--- src/rtl/slow_stable_capture.sv ---
`default_nettype none
// ============================================================================
// Module   : slow_stable_capture
// Brief    : Stability filter and one-deep valid/ready output register for a
//            bus arriving from a fast-to-slow synchronizer.
// Option   : SLOW_STABLE_CAPTURE_TS_EN adds a free-running commit timestamp.
// Revision : 1.0
// ============================================================================
module slow_stable_capture #(
   parameter int             N             = 2,
   parameter int             STABLE_CYCLES = 2,
   parameter logic [N-1:0]   RESET_VAL     = '0,
   parameter int             TS_W          = 16
) (
   input  logic             slowclk,
   input  logic             rst_n,
   input  logic [N-1:0]     synced,
   output logic [N-1:0]     out_data,
   output logic             out_valid,
   input  logic             out_ready,
   input  logic             ovf_clr,
   output logic             overflow
`ifdef SLOW_STABLE_CAPTURE_TS_EN
   ,output logic [TS_W-1:0] out_ts
`endif
);

   localparam int                c_CNT_W   = $clog2(STABLE_CYCLES + 1);
   localparam logic [c_CNT_W-1:0] c_CNT_MAX = c_CNT_W'(STABLE_CYCLES);

   typedef enum logic [0:0] {
      ST_EMPTY = 1'b0,
      ST_FULL  = 1'b1
   } state_t;

   if (STABLE_CYCLES < 1 || TS_W < 1 || N < 1) begin : g_param_check
      $error("slow_stable_capture: illegal parameter value");
   end

   logic [N-1:0]       r_s_q;
   logic [c_CNT_W-1:0] r_cnt;
   logic [N-1:0]       r_committed;
   logic [N-1:0]       r_data;
   logic               r_ovf;
   state_t             r_state;

   logic               w_qual;
   state_t             w_state_nxt;
   logic               w_ovf_nxt;

   // Sample register and run-length counter; the counter saturates so a
   // long-held value stays qualified without wrapping.
   always_ff @(posedge slowclk or negedge rst_n) begin
      if (!rst_n) begin
         r_s_q <= RESET_VAL;
         r_cnt <= c_CNT_MAX;
      end else begin
         r_s_q <= synced;
         if (synced != r_s_q) begin
            r_cnt <= c_CNT_W'(1);
         end else if (r_cnt != c_CNT_MAX) begin
            r_cnt <= r_cnt + c_CNT_W'(1);
         end
      end
   end

   assign w_qual = (r_cnt == c_CNT_MAX) && (r_s_q != r_committed);

   always_ff @(posedge slowclk or negedge rst_n) begin
      if (!rst_n) begin
         r_committed <= RESET_VAL;
         r_data      <= RESET_VAL;
      end else if (w_qual) begin
         r_committed <= r_s_q;
         r_data      <= r_s_q;
      end
   end

   always_ff @(posedge slowclk or negedge rst_n) begin
      if (!rst_n) begin
         r_state <= ST_EMPTY;
         r_ovf   <= 1'b0;
      end else begin
         r_state <= w_state_nxt;
         r_ovf   <= w_ovf_nxt;
      end
   end

   // A qualifying value while FULL always replaces the held one; it is only
   // a loss when the consumer did not take the old value on the same edge.
   always_comb begin
      w_state_nxt = r_state;
      w_ovf_nxt   = r_ovf;
      if (ovf_clr) begin
         w_ovf_nxt = 1'b0;
      end
      case (r_state)
         ST_EMPTY: begin
            if (w_qual) begin
               w_state_nxt = ST_FULL;
            end
         end
         ST_FULL: begin
            if (out_ready && !w_qual) begin
               w_state_nxt = ST_EMPTY;
            end else if (!out_ready && w_qual) begin
               w_ovf_nxt = 1'b1;
            end
         end
         default: begin
            w_state_nxt = ST_EMPTY;
         end
      endcase
   end

   assign out_data  = r_data;
   assign out_valid = (r_state == ST_FULL);
   assign overflow  = r_ovf;

`ifdef SLOW_STABLE_CAPTURE_TS_EN
   logic [TS_W-1:0] r_ts_cnt;
   logic [TS_W-1:0] r_ts;

   // The stamp is the counter value before this edge's increment.
   always_ff @(posedge slowclk or negedge rst_n) begin
      if (!rst_n) begin
         r_ts_cnt <= '0;
         r_ts     <= '0;
      end else begin
         r_ts_cnt <= r_ts_cnt + TS_W'(1);
         if (w_qual) begin
            r_ts <= r_ts_cnt;
         end
      end
   end

   assign out_ts = r_ts;
`endif

endmodule
`default_nettype wire

--- config.mk ---
export PLATFORM = ihp-sg13g2
export DESIGN_NAME = slow_stable_capture
export DESIGN_NICKNAME = d
export VERILOG_FILES = /design/src/rtl/slow_stable_capture.sv
export SDC_FILE = /design/constraint.sdc
export NUM_CORES = 1
export LEC_CHECK = 0
export BUFFER_PORTS_ARGS = -buffer_cell sg13g2_buf_2
export CAP_MARGIN = 5
export CORE_AREA = 20 20 83 86
export DETAILED_ROUTE_END_ITERATION = 8
export DIE_AREA = 0 0 103 106
export PLACE_DENSITY = 0.34
export REMOVE_ABC_BUFFERS = 1
export SYNTH_ARGS = -nofsm -noshare
export SYNTH_HDL_FRONTEND = slang
export SYNTH_SLANG_ARGS = --single-unit
export TNS_END_PERCENT = 5
--- constraint.sdc ---
create_clock -name slowclk -period 1.02 [get_ports slowclk]
set_input_delay 0.102 -clock slowclk [delete_from_list [all_inputs] [get_ports slowclk]]
set_output_delay 0.102 -clock slowclk [all_outputs]
set_load 0.03 [all_outputs]
--- ihp-sg13g2_excerpts/config.mk ---
# From ihp-sg13g2/config.mk (excerpt)
# A value set with ?= is a default, which the design's own settings replace.
export DONT_USE_CELLS += \
sg13g2_lgcp_1 \
sg13g2_sighold \
sg13g2_slgcp_1 \
sg13g2_dfrbp_2
export MIN_ROUTING_LAYER    ?= Metal2
export MAX_ROUTING_LAYER    ?= Metal5
--- ihp-sg13g2_excerpts/tech.lef ---
# From ihp-sg13g2/lef/sg13g2_tech.lef (excerpt)
LAYER Metal2
  TYPE ROUTING ;
  DIRECTION VERTICAL ;
  PITCH 0.48 ;
  WIDTH 0.20 ;
END Metal2
LAYER Metal3
  TYPE ROUTING ;
  DIRECTION HORIZONTAL ;
  PITCH 0.42 ;
  WIDTH 0.20 ;
END Metal3
LAYER Metal4
  TYPE ROUTING ;
  DIRECTION VERTICAL ;
  PITCH 0.48 ;
  WIDTH 0.20 ;
END Metal4
LAYER Metal5
  TYPE ROUTING ;
  DIRECTION HORIZONTAL ;
  PITCH 0.42 ;
  WIDTH 0.20 ;
END Metal5
# From ihp-sg13g2/lef/sg13g2_stdcell.lef (excerpt)
SITE CoreSite
  CLASS CORE ;
  SIZE 0.48 BY 3.78 ;
END CoreSite
--- ihp-sg13g2_excerpts/setRC.tcl ---
# From ihp-sg13g2/setRC.tcl (excerpt)
# Resistance in kohm and capacitance in pF, per um of wire. Final timing uses extracted values instead.
set_layer_rc -layer Metal2 -resistance 2.53519E-03 -capacitance 1.69121E-04
set_layer_rc -layer Metal3 -resistance 1.54329E-03 -capacitance 1.82832E-04
set_layer_rc -layer Metal4 -resistance 6.31424E-04 -capacitance 1.66454E-04
set_layer_rc -layer Metal5 -resistance 6.84051E-04 -capacitance 8.57431E-05
set_wire_rc -signal -resistance 2.07259E-03 -capacitance 1.73072E-04
set_wire_rc -clock -resistance 2.48603E-03 -capacitance 1.44812E-04
--- ihp-sg13g2_excerpts/cells.lib ---
/* An excerpt, not the whole library; the values are those that the flow read. It holds, for a
   selection of cell families, the type with the most total area after synthesis of the first run.
   Some cells of the worst setup path after layout of the first run are included. Delay tables are
   given for some arcs of that path, cut to the rows and columns near its slews and loads. Where
   several tables fit an arc's edges, the slowest sets its delay; tables that set no delay on this
   path are left out. Everything else is left out. */
/* ihp-sg13g2/lib/sg13g2_stdcell_typ_1p20V_25C.lib */
library (sg13g2_stdcell_typ_1p20V_25C) {
  delay_model : table_lookup;
  capacitive_load_unit (1,pf);
  leakage_power_unit : "1pW";
  time_unit : "1ns";
  voltage_unit : "1V";
  nom_temperature : 25;
  nom_voltage : 1.2;
  operating_conditions (sg13g2_stdcell_typ_1p20V_25C) {
    process : 1;
    temperature : 25;
    voltage : 1.2;
  }
  lu_table_template (TIMING_DELAY_7x7ds1) {
    variable_1 : input_net_transition;
    variable_2 : total_output_net_capacitance;
  }
  cell (sg13g2_dfrbpq_1) {
    area : 48.9888;
    cell_leakage_power : 510.516;
    pin (Q) {
      direction : "output";
      function : "IQ";
      timing () {
        related_pin : "CLK";
        timing_sense : non_unate;
        timing_type : rising_edge;
        cell_rise (TIMING_DELAY_7x7ds1) {
          index_1 ("0.0186, 0.0966");
          index_2 ("0.001, 0.0234");
          values ( \
            "0.156312, 0.221556", \
            "0.193883, 0.259702" \
          );
        }
      }
    }
    pin (CLK) {
      direction : "input";
      capacitance : 0.00276968;
      rise_capacitance : 0.00296935;
      fall_capacitance : 0.00253673;
    }
    pin (D) {
      direction : "input";
      capacitance : 0.00141962;
      rise_capacitance : 0.00140953;
      fall_capacitance : 0.00142972;
    }
    pin (RESET_B) {
      direction : "input";
      capacitance : 0.00508666;
      rise_capacitance : 0.00509659;
      fall_capacitance : 0.00507838;
    }
    ff (IQ,IQN) {
      clear : "RESET_B'";
      clocked_on : "CLK";
      next_state : "D";
    }
  }
  cell (sg13g2_nand2b_1) {
    area : 9.072;
    cell_leakage_power : 128.618;
    pin (Y) {
      direction : "output";
      function : "!(!A_N*B)";
    }
    pin (A_N) {
      direction : "input";
      capacitance : 0.00224218;
      rise_capacitance : 0.0022721;
      fall_capacitance : 0.00221226;
    }
    pin (B) {
      direction : "input";
      capacitance : 0.00302537;
      rise_capacitance : 0.00314371;
      fall_capacitance : 0.00290704;
    }
  }
  cell (sg13g2_o21ai_1) {
    area : 9.072;
    pin (Y) {
      direction : "output";
      function : "!((A1+A2)*B1)";
      timing () {
        related_pin : "A1";
        timing_sense : negative_unate;
        timing_type : combinational;
        cell_fall (TIMING_DELAY_7x7ds1) {
          index_1 ("0.0186, 0.0966, 0.174");
          index_2 ("0.001, 0.0234, 0.039");
          values ( \
            "0.0463427, 0.141384, 0.206096", \
            "0.0732122, 0.176555, 0.241735", \
            "0.089886, 0.206298, 0.274053" \
          );
        }
      }
      timing () {
        related_pin : "A2";
        timing_sense : negative_unate;
        timing_type : combinational;
        cell_rise (TIMING_DELAY_7x7ds1) {
          index_1 ("0.0186, 0.0966");
          index_2 ("0.001, 0.0234, 0.039");
          values ( \
            "0.0584838, 0.216364, 0.323736", \
            "0.0878974, 0.251992, 0.359716" \
          );
        }
      }
    }
    pin (A1) {
      direction : "input";
      capacitance : 0.00337155;
      rise_capacitance : 0.00346418;
      fall_capacitance : 0.00327892;
    }
    pin (A2) {
      direction : "input";
      capacitance : 0.0033406;
      rise_capacitance : 0.00352754;
      fall_capacitance : 0.00315366;
    }
    pin (B1) {
      direction : "input";
      capacitance : 0.00320963;
      rise_capacitance : 0.00329962;
      fall_capacitance : 0.00311964;
    }
  }
  cell (sg13g2_xnor2_1) {
    area : 14.5152;
    cell_leakage_power : 194.767;
    pin (Y) {
      direction : "output";
      function : "!(A^B)";
    }
    pin (A) {
      direction : "input";
      capacitance : 0.00562179;
      rise_capacitance : 0.00565498;
      fall_capacitance : 0.0055886;
    }
    pin (B) {
      direction : "input";
      capacitance : 0.00508831;
      rise_capacitance : 0.00510961;
      fall_capacitance : 0.00506701;
    }
  }
  cell (sg13g2_xor2_1) {
    area : 14.5152;
    pin (X) {
      direction : "output";
      function : "(A^B)";
      timing () {
        related_pin : "A";
        timing_sense : positive_unate;
        timing_type : combinational;
        when : "!B";
        cell_rise (TIMING_DELAY_7x7ds1) {
          index_1 ("0.0186, 0.0966");
          index_2 ("0.001, 0.0234, 0.039");
          values ( \
            "0.0718354, 0.20564, 0.296091", \
            "0.108702, 0.241829, 0.332504" \
          );
        }
      }
    }
    pin (A) {
      direction : "input";
      capacitance : 0.00574527;
      rise_capacitance : 0.00581365;
      fall_capacitance : 0.00567688;
    }
    pin (B) {
      direction : "input";
      capacitance : 0.00513561;
      rise_capacitance : 0.00521677;
      fall_capacitance : 0.00505445;
    }
  }
}
# Yosys cells after proc, flatten, opt, wreduce, memory -nomap -nowiden
# Index checks and enable logic that the tools add are counted.
classes:
  n_addsub: 1
  eq_ne: 4
  muxes: 9
  bitwise: 1
  n_reduce_logical: 6
op_table:
  columns: ["op", "count"]
  rows:
  - ["$mux 1", 6]
  - ["$mux 2", 2]
  - ["$ne 2x2->1", 2]
  - ["$logic_and 1x1->1", 3]
  - ["$add 2x1->2 const B", 1]
  - ["$eq 2x2->1 const B", 1]
  - ["$logic_not 1->1", 2]
  - ["$ne 2x2->1 const B", 1]
  - ["$pmux 1 s2", 1]
  - ["$reduce_bool 2->1", 1]
  - ["$not 1->1", 1]
totals:
  register_bits: 8
  input_bits: 6
  out_inout_bits: 4
  elab_cells: 26

# Depth between registers and ports, before layout
# Gate-level depths: netlist of the first run.
depth:
  word_depth: 6
  ltp_mapped: 3
  depth_no_buf: 3

# Worst setup path after synthesis of the first run
# OpenSTA, ideal clock, no wires.
synth_path:
  path_type: "flip-flop to flip-flop"
  start: "register out_data[1] (netlist name)"
  end: "register r_ovf, in the netlist overflow"
  setup_time_ps: 128
  t_arrival_ps: 552
  t_required_ps: 892
  path_slack_ps: 340
  stages_incl_launch_ff: 4
  path_buffers: 0
  cell_sequence: "dfrbpq_1 xor2_1 o21ai_1 o21ai_1"
synth_rtl:
  columns: ["element", "line", "text"]
  rows:
  - ["end signal: assignment", "85", "r_ovf <= w_ovf_nxt;"]
  - ["end: declaration", "44", "logic r_ovf;"]

# Final worst setup path of the first run
layout_path:
  start: "register r_s_q[1]"
  end: "register r_ovf, in the netlist overflow"
layout_between:
  elab_chain_cells: 6
  word_cells_on_any_way: 8
layout_lines:
  columns: ["element", "line", "text"]
  rows:
  - ["start: declaration", "40", "logic [N-1:0] r_s_q;"]
  - ["start signal: assignment", "58", "r_s_q <= synced;"]
  - ["$ne 2x2->1 *", "67", "assign w_qual = (r_cnt == c_CNT_MAX) && (r_s_q != r_committed);"]
  - ["$logic_and 1x1->1 *", "67", null]
  - ["$logic_and 1x1->1 or $logic_not 1->1 (tied branches)", "106, 104", null]
  - ["$mux 1 or $logic_and 1x1->1 (tied branches)", "106, 104", null]
  - ["$mux 1 *", "104", "if (out_ready && !w_qual) begin"]
  - ["$mux 1 *", "97", "case (r_state)"]
  - ["named net w_ovf_nxt", "49", "logic w_ovf_nxt;"]
# Mark *: on every way through the listed nets, which the timed path passes. The rest lies on a longest branch.
# A chain may end at the register's enable or synchronous reset.

# The excerpt's cells in the synthesized netlist of the first run
synth_cell_usage:
  columns: ["lib_cell", "count", "area_um2"]
  rows:
  - ["dfrbpq_1", 8, 391.9]
  - ["nand2b_1", 5, 45.4]
  - ["xnor2_1", 2, 29.0]
  - ["xor2_1", 2, 29.0]
  - ["o21ai_1", 2, 18.1]
  - ["other types (5)", 5, 65.3]
  - ["total", 24, 578.8]

# Slew, load and delay along the final worst setup path of the first run
# With extracted wires. A load is pins plus wire; the timer also models wire resistance, so a delay can differ from the table's value at that load.
layout_path_start:
  path_type: "flip-flop to flip-flop"
  launch_clock_arrival_ns: 0.1456
layout_arcs:
  columns: ["lib_cell", "arc", "edges", "wire_delay_in_ns", "in_slew_ns", "fanout", "load_pF", "cell_delay_ns", "t_out_ns"]
  rows:
  - ["dfrbpq_1", "CLK to Q", "rise to rise", 0.0000, 0.0434, 3, 0.0168, 0.2143, 0.3599]
  - ["xor2_1", "A to X", "rise to rise", 0.0001, 0.0761, 1, 0.0048, 0.1215, 0.4815]
  - ["o21ai_1", "A1 to Y", "rise to fall", 0.0000, 0.0692, 2, 0.0080, 0.0950, 0.5766]
  - ["o21ai_1", "A2 to Y", "fall to rise", 0.0001, 0.0676, 1, 0.0020, 0.0846, 0.6612]
layout_path_end:
  t_arrival_ns: 0.6612
  t_required_ns: 1.0454
  path_slack_ns: 0.3842

==> run metrics, run 1 <==
status=finished, final reports clean; initial antenna violation count=0; Worst-Skew Late Latency=0.15 ns; first-pass GRT wire length=1.42 mm; # rows=16; ANT cells=0; Die Wd=103 um; vias in the first global route=238; CTS tree=done; Final HPWL DP=751 um; FF+latch count, synth=8; Final Setup Violations=0; Worst Path Arrival=0.66 ns; routed wire length per instance=25.8 um; Die ar.=10900 um2; vias per cell=5.39; RePlAce Congestion=0.503; Slew @ Worst Pin=0.119 ns; CTS resizes=0; drt total wl=928 um; Starting Density=15.3%; initial drt markers=8; pins over their fanout limit=0; final core utilization=18.2%; Filler cells=276; chip height=106 um; postcts setup bufs=0; Final min period=0.636 ns; worst endpoint required time=1.05 ns; Tot Pwr=0.781 mW; vias=194; Pwr per Cell Area=1140 nW/um2; area delta synth->final=18.8%; final worst path period share=62.3%; DRT Pass-1 Iters=2; total I/O pin count=10; GRT Overall Usage=1.38%; grt total ovfl=0; Max-slew headroom=95.2%; pin count of the biggest net entering global routing=9; critical path fanouts, max=3; hold_buf cts=0; clock slew at reported path FFs=0.05 ns; Avg Inst Size Synth=24.1 um2; remaining antenna violation count=0; Cells after Synth=24; placed insts=33; RSZ-0062 raised after global routing=no; CP endpoint kind=register; clk_skew=0.00290 ns; Static Leakage=195 nW; final hold vios=0; total CTS buffers=3; Highest Clock Rate=1570 MHz; root buf cell=buf_2; core area=3770 um2; Min-Delay Path Class=in2reg; Sinks on Clock Net=8; Slew Viols, Final=0; layout cell share with drive strength beyond 1=38.9%; sequential area share after synthesis=67.7%; Worst setup SP type=register; DR DRC count=0; Finished Layout Cells=36; Netlist cell types=10; MaxCap Viol Count=0; Mapped Area=579 um2; Yosys warnings=1; peak supply drop=6.73 mV; CP Class=reg2reg; clock buffer depth=2; Port-buffer cells=9; Setup Total Neg Slack=0 ns; # H-tree levels=1; tap cell count=0; Final #Nets=44
final cells by class:
cell class              count  area [um2]  area share [%]
flip-flops and latches      8         392            57.0
multi-input cells          16         187            27.2
clock buffers               3        27.2            3.96
repair buffers              9        81.6            11.9
report_power, final:
part / total (mW) / internal (mW) / switching, mW
Sequential: 0.516 / 0.488 / 0.0280
Combinational: 0.145 / 0.0721 / 0.0724
Clock: 0.120 / 0.0580 / 0.0620
Total: 0.781 / 0.618 / 0.162
logic make-up (layout without fill, tap and decap cells):
logic type,count (synthesis),count (layout),share of synthesized area (%)
AO/OA/AOI/OAI,2,2,3.13
AND/OR/NAND/NOR,8,8,12.5
flip-flops,8,8,67.7
multiplexers,2,2,6.58
XOR/XNOR,4,4,10.0
buffers and inverters,0,12,0
sequential cells by signal, indices dropped and copies added, names as in the netlist:
| register | flops |
|---|---|
| out_valid | 1 |
| out_data | 2 |
| r_cnt | 2 |
| r_s_q | 2 |
| overflow | 1 |
layout by cell type, fill, tap and decap left out, drive strengths merged:
| cell type | n |
|---|---|
| buf | 12 |
| dfrbpq | 8 |
| nand2b | 5 |
| xor2 | 2 |
| o21ai | 2 |
| xnor2 | 2 |
| mux2 | 2 |
| nor2 | 1 |
| nand2 | 1 |
| nand3 | 1 |
per-layer routing:
metal	track usage (%)	up-vias	routed length, um
Metal1	-	109	-
Metal3	3.13	0	577
Metal2	2.21	85	351
Metal5	0	-	0
Metal4	0	0	0
final timing paths:
path	start	endpoint	slack (ns)	depth (start not counted)
max	r_s_q[1]$_DFF_PN0_	overflow$_DFF_PN0_	0.38	3
min	synced[0]	r_s_q[0]$_DFF_PN0_	0.05	1
max reg2reg	r_s_q[1]$_DFF_PN0_	overflow$_DFF_PN0_	0.38	3
min reg2reg	overflow$_DFF_PN0_	overflow$_DFF_PN0_	0.29	2
max in group asynchronous	rst_n	r_s_q[1]$_DFF_PN0_	0.79	1
min in group asynchronous	rst_n	overflow$_DFF_PN0_	0.20	1
cell usage after synthesis (all sizes together):
| cell type | number | area (um2) |
|---|---|---|
| dfrbpq | 8 | 392 |
| mux2 | 2 | 38.1 |
| nand2 | 1 | 7.26 |
| nand2b | 5 | 45.4 |
| nand3 | 1 | 9.07 |
| nor2 | 1 | 10.9 |
| o21ai | 2 | 18.1 |
| xnor2 | 2 | 29.0 |
| xor2 | 2 | 29.0 |
per-stage QoR:
| step | cell area, um2 | hold WS, ns | worst slack (ns) |
|---|---|---|---|
| floorplan | 579 | 0.134 | 0.340 |
| global placement | 660 | 0.205 | 0.384 |
| detailed placement | 660 | 0.206 | 0.386 |
| CTS | 688 | 0.0453 | 0.372 |
| global route | 688 | 0.0410 | 0.315 |
| finish | 688 | 0.0496 | 0.384 |
critical path, cell delays in order, from the launching register on:
cell	delay [ns]
dfrbpq_1	0.21
xor2_1	0.12
o21ai_1	0.10
o21ai_1	0.08
(Power assumes the default switching activity.)
==> run 2, diff against run 1 <==
Settings changed: ABC_AREA set to 1, PLACE_DENSITY 0.34 to 0.35.
Clock period 1.02 ns to 0.8 ns, I/O delays scaled along.
==> run metrics, run 2 <==
worst endpoint required time=0.84 ns (-0.21 ns); peak supply drop=3.93 mV (-42%); RSZ-0062 raised after global routing=no; slowest stage cell, crit path=dfrbpq_1; total CTS buffers=3 (unchanged); final hold vios=0 (unchanged); pins over their fanout limit=0 (unchanged); Avg Inst Size Synth=21.8 um2 (-9.7%); Final Setup Violations=0 (unchanged); Slew @ Worst Pin=0.125 ns (+0.00554 ns); CTS resizes=0 (unchanged); initial drt markers=14 (+6); Die ar.=10900 um2 (unchanged); Min-Delay Path Class=in2reg; RePlAce Congestion=0.477 (-5.2%); Final min period=0.645 ns (+0.00905 ns); pin count of the biggest net entering global routing=9 (unchanged); leading cell type in the layout, fill and taps excluded=buf_2; vias in the first global route=257 (+8.0%); ANT cells=0 (unchanged); Yosys warnings=1 (unchanged); GRT Overall Usage=1.49% (+0.12 points); CTS tree=done; Worst-Skew Late Latency=0.15 ns (about the same); Primary FF master, synth=dfrbpq_1; Max-slew headroom=95.0% (-0.22 points); sequential area share after synthesis=64.3% (-3.4 points); hold_buf cts=0 (unchanged); Filler cells=280 (+1.4%); critical path's top delay family=flip-flops; most frequent cells in the layout=buf_2, dfrbpq_1, xnor2_1, nand2_1, nand2b_1; status=finished, final reports clean; MaxCap Viol Count=0 (unchanged); vias per cell=5.23 (-3.0%); Netlist cell types=12 (+2); clock buffer depth=2 (unchanged); FF+latch count, synth=8 (unchanged); Worst Path Arrival=0.68 ns (+0.02 ns); DRT Pass-1 Iters=2 (unchanged); Final HPWL DP=776 um (+3.3%); placed inst area=691 um2 (+4.7%); Slew Viols, Final=0 (unchanged); initial antenna violation count=0 (unchanged); top cells by area, synth=dfrbpq_1, xnor2_1, nand2_1; Static Leakage=192 nW (-1.4%); final worst path period share=80.6% (+18 points); drt total wl=974 um (+5.0%); critical path fanouts, max=3 (unchanged); CP Class=reg2reg; root buf cell=buf_2; core area=3770 um2 (unchanged); Metal2 wire length=436 um (+24%); # rows=16 (unchanged); Finished Layout Cells=40 (+11%); remaining antenna violation count=0 (unchanged); postcts setup bufs=0 (unchanged); Tot Pwr=1.01 mW (+30%); Final #Nets=48 (+9.1%); Port-buffer cells=9 (unchanged); layout cell share with drive strength beyond 1=40.0% (+1.1 points); Hold Slack=0.0259 ns (-0.0238 ns); Metal4 routed wirelength=0 um (unchanged); CP endpoint kind=register; Die Wd=103 um (unchanged); Starting Density=16.2% (+0.82 points); Worst path max stage delay=0.22 ns (about the same); placed insts=37 (+12%); Post-synth top cells=dfrbpq_1, nand2_1, xnor2_1; Highest Clock Rate=1550 MHz (-1.4%); total I/O pin count=10 (unchanged); Cells after Synth=28 (+17%); chip height=106 um (unchanged); routed wl Metal3=537 um (-6.9%); WP buf/inv=0 (unchanged); post-route design area=719 um2 (+4.5%); first-pass GRT wire length=1.59 mm (+12%); Pwr per Cell Area=1410 nW/um2 (+24%); grt total ovfl=0 (unchanged); tap cell count=0 (unchanged); Setup Total Neg Slack=0 ns (unchanged); # H-tree levels=1 (unchanged); Synth top area share=64.3% (-3.4 points); vias=209 (+7.7%); clock slew at reported path FFs=0.05 ns (about the same); Mapped Area=610 um2 (+5.3%); Synth area leader=dfrbpq_1; routed wire length per instance=24.4 um (-5.5%); Worst setup SP type=register; count leader, synth=dfrbpq_1; DR DRC count=0 (unchanged); clk_skew=0.00206 ns (-0.000840 ns); area delta synth->final=17.9%; Sinks on Clock Net=8 (unchanged); Cell Chain, Critical Path=xnor2_1, nand2_1, a21oi_2, nand2_2
-- run 2: changes by cell type after synthesis, sizes merged, moves of 2 or more --
| cell | change |
|---|---|
| nand2 | +4 |
| xnor2 | +2 |
| xor2 | -2 |
| o21ai | -2 |
| nand2b | -2 |
| inv | +2 |
-- run 2: logic make-up (layout without fill, tap and decap cells) --
group	after synthesis	after routing	share of synthesized area, %
AND/OR/NAND/NOR	11	11	15.8
flip-flops	8	8	64.3
XOR/XNOR	4	4	9.52
multiplexers	2	2	6.25
buffers and inverters	2	14	1.79
AO/OA/AOI/OAI	1	1	2.38
-- run 2: area by class of cell --
type                    count  area [um2]  share of cell area (%)
flip-flops and latches      8         392                    54.5
multi-input cells          18         207                    28.8
repair buffers              9        81.6                    11.4
clock buffers               3        27.2                    3.79
inverters                   2        10.9                    1.52
-- run 2: metrics by stage --
| stage | utilization [%] | setup WS (ns) |
|---|---|---|
| finish | 19.0 | 0.155 |
| global route | 19.0 | 0.0827 |
| CTS | 19.0 | 0.144 |
| detailed placement | 18.3 | 0.155 |
| global placement | 18.3 | 0.168 |
| floorplan | - | 0.144 |
-- run 2: worst paths after layout --
path / start / endpoint / slack [ns] / depth (start not counted)
worst max-delay path: r_s_q[0]$_DFF_PN0_ / r_cnt[1]$_DFFE_PN1P_ / 0.16 / 4
worst min-delay path: synced[1] / r_s_q[1]$_DFF_PN0_ / 0.03 / 1
worst max register to register: r_s_q[0]$_DFF_PN0_ / r_cnt[1]$_DFFE_PN1P_ / 0.16 / 4
worst min register to register: overflow$_DFF_PN0_ / overflow$_DFF_PN0_ / 0.30 / 2
max in group asynchronous: rst_n / overflow$_DFF_PN0_ / 0.58 / 1
min in group asynchronous: rst_n / r_cnt[1]$_DFFE_PN1P_ / 0.19 / 1
-- run 2: power by group --
group | switching, mW | internal (mW)
clock | 0.0796 | 0.0740
combinational | 0.104 | 0.0957
sequential | 0.0369 | 0.622
total | 0.220 | 0.792
-- run 2: per-layer routing --
metal | track usage (%) | part of all wire (%) | vias up
Metal1 | - | - | 118
Metal4 | 0 | 0 | 0
Metal5 | 0 | 0 | -
Metal3 | 3.06 | 55 | 0
Metal2 | 2.85 | 45 | 91
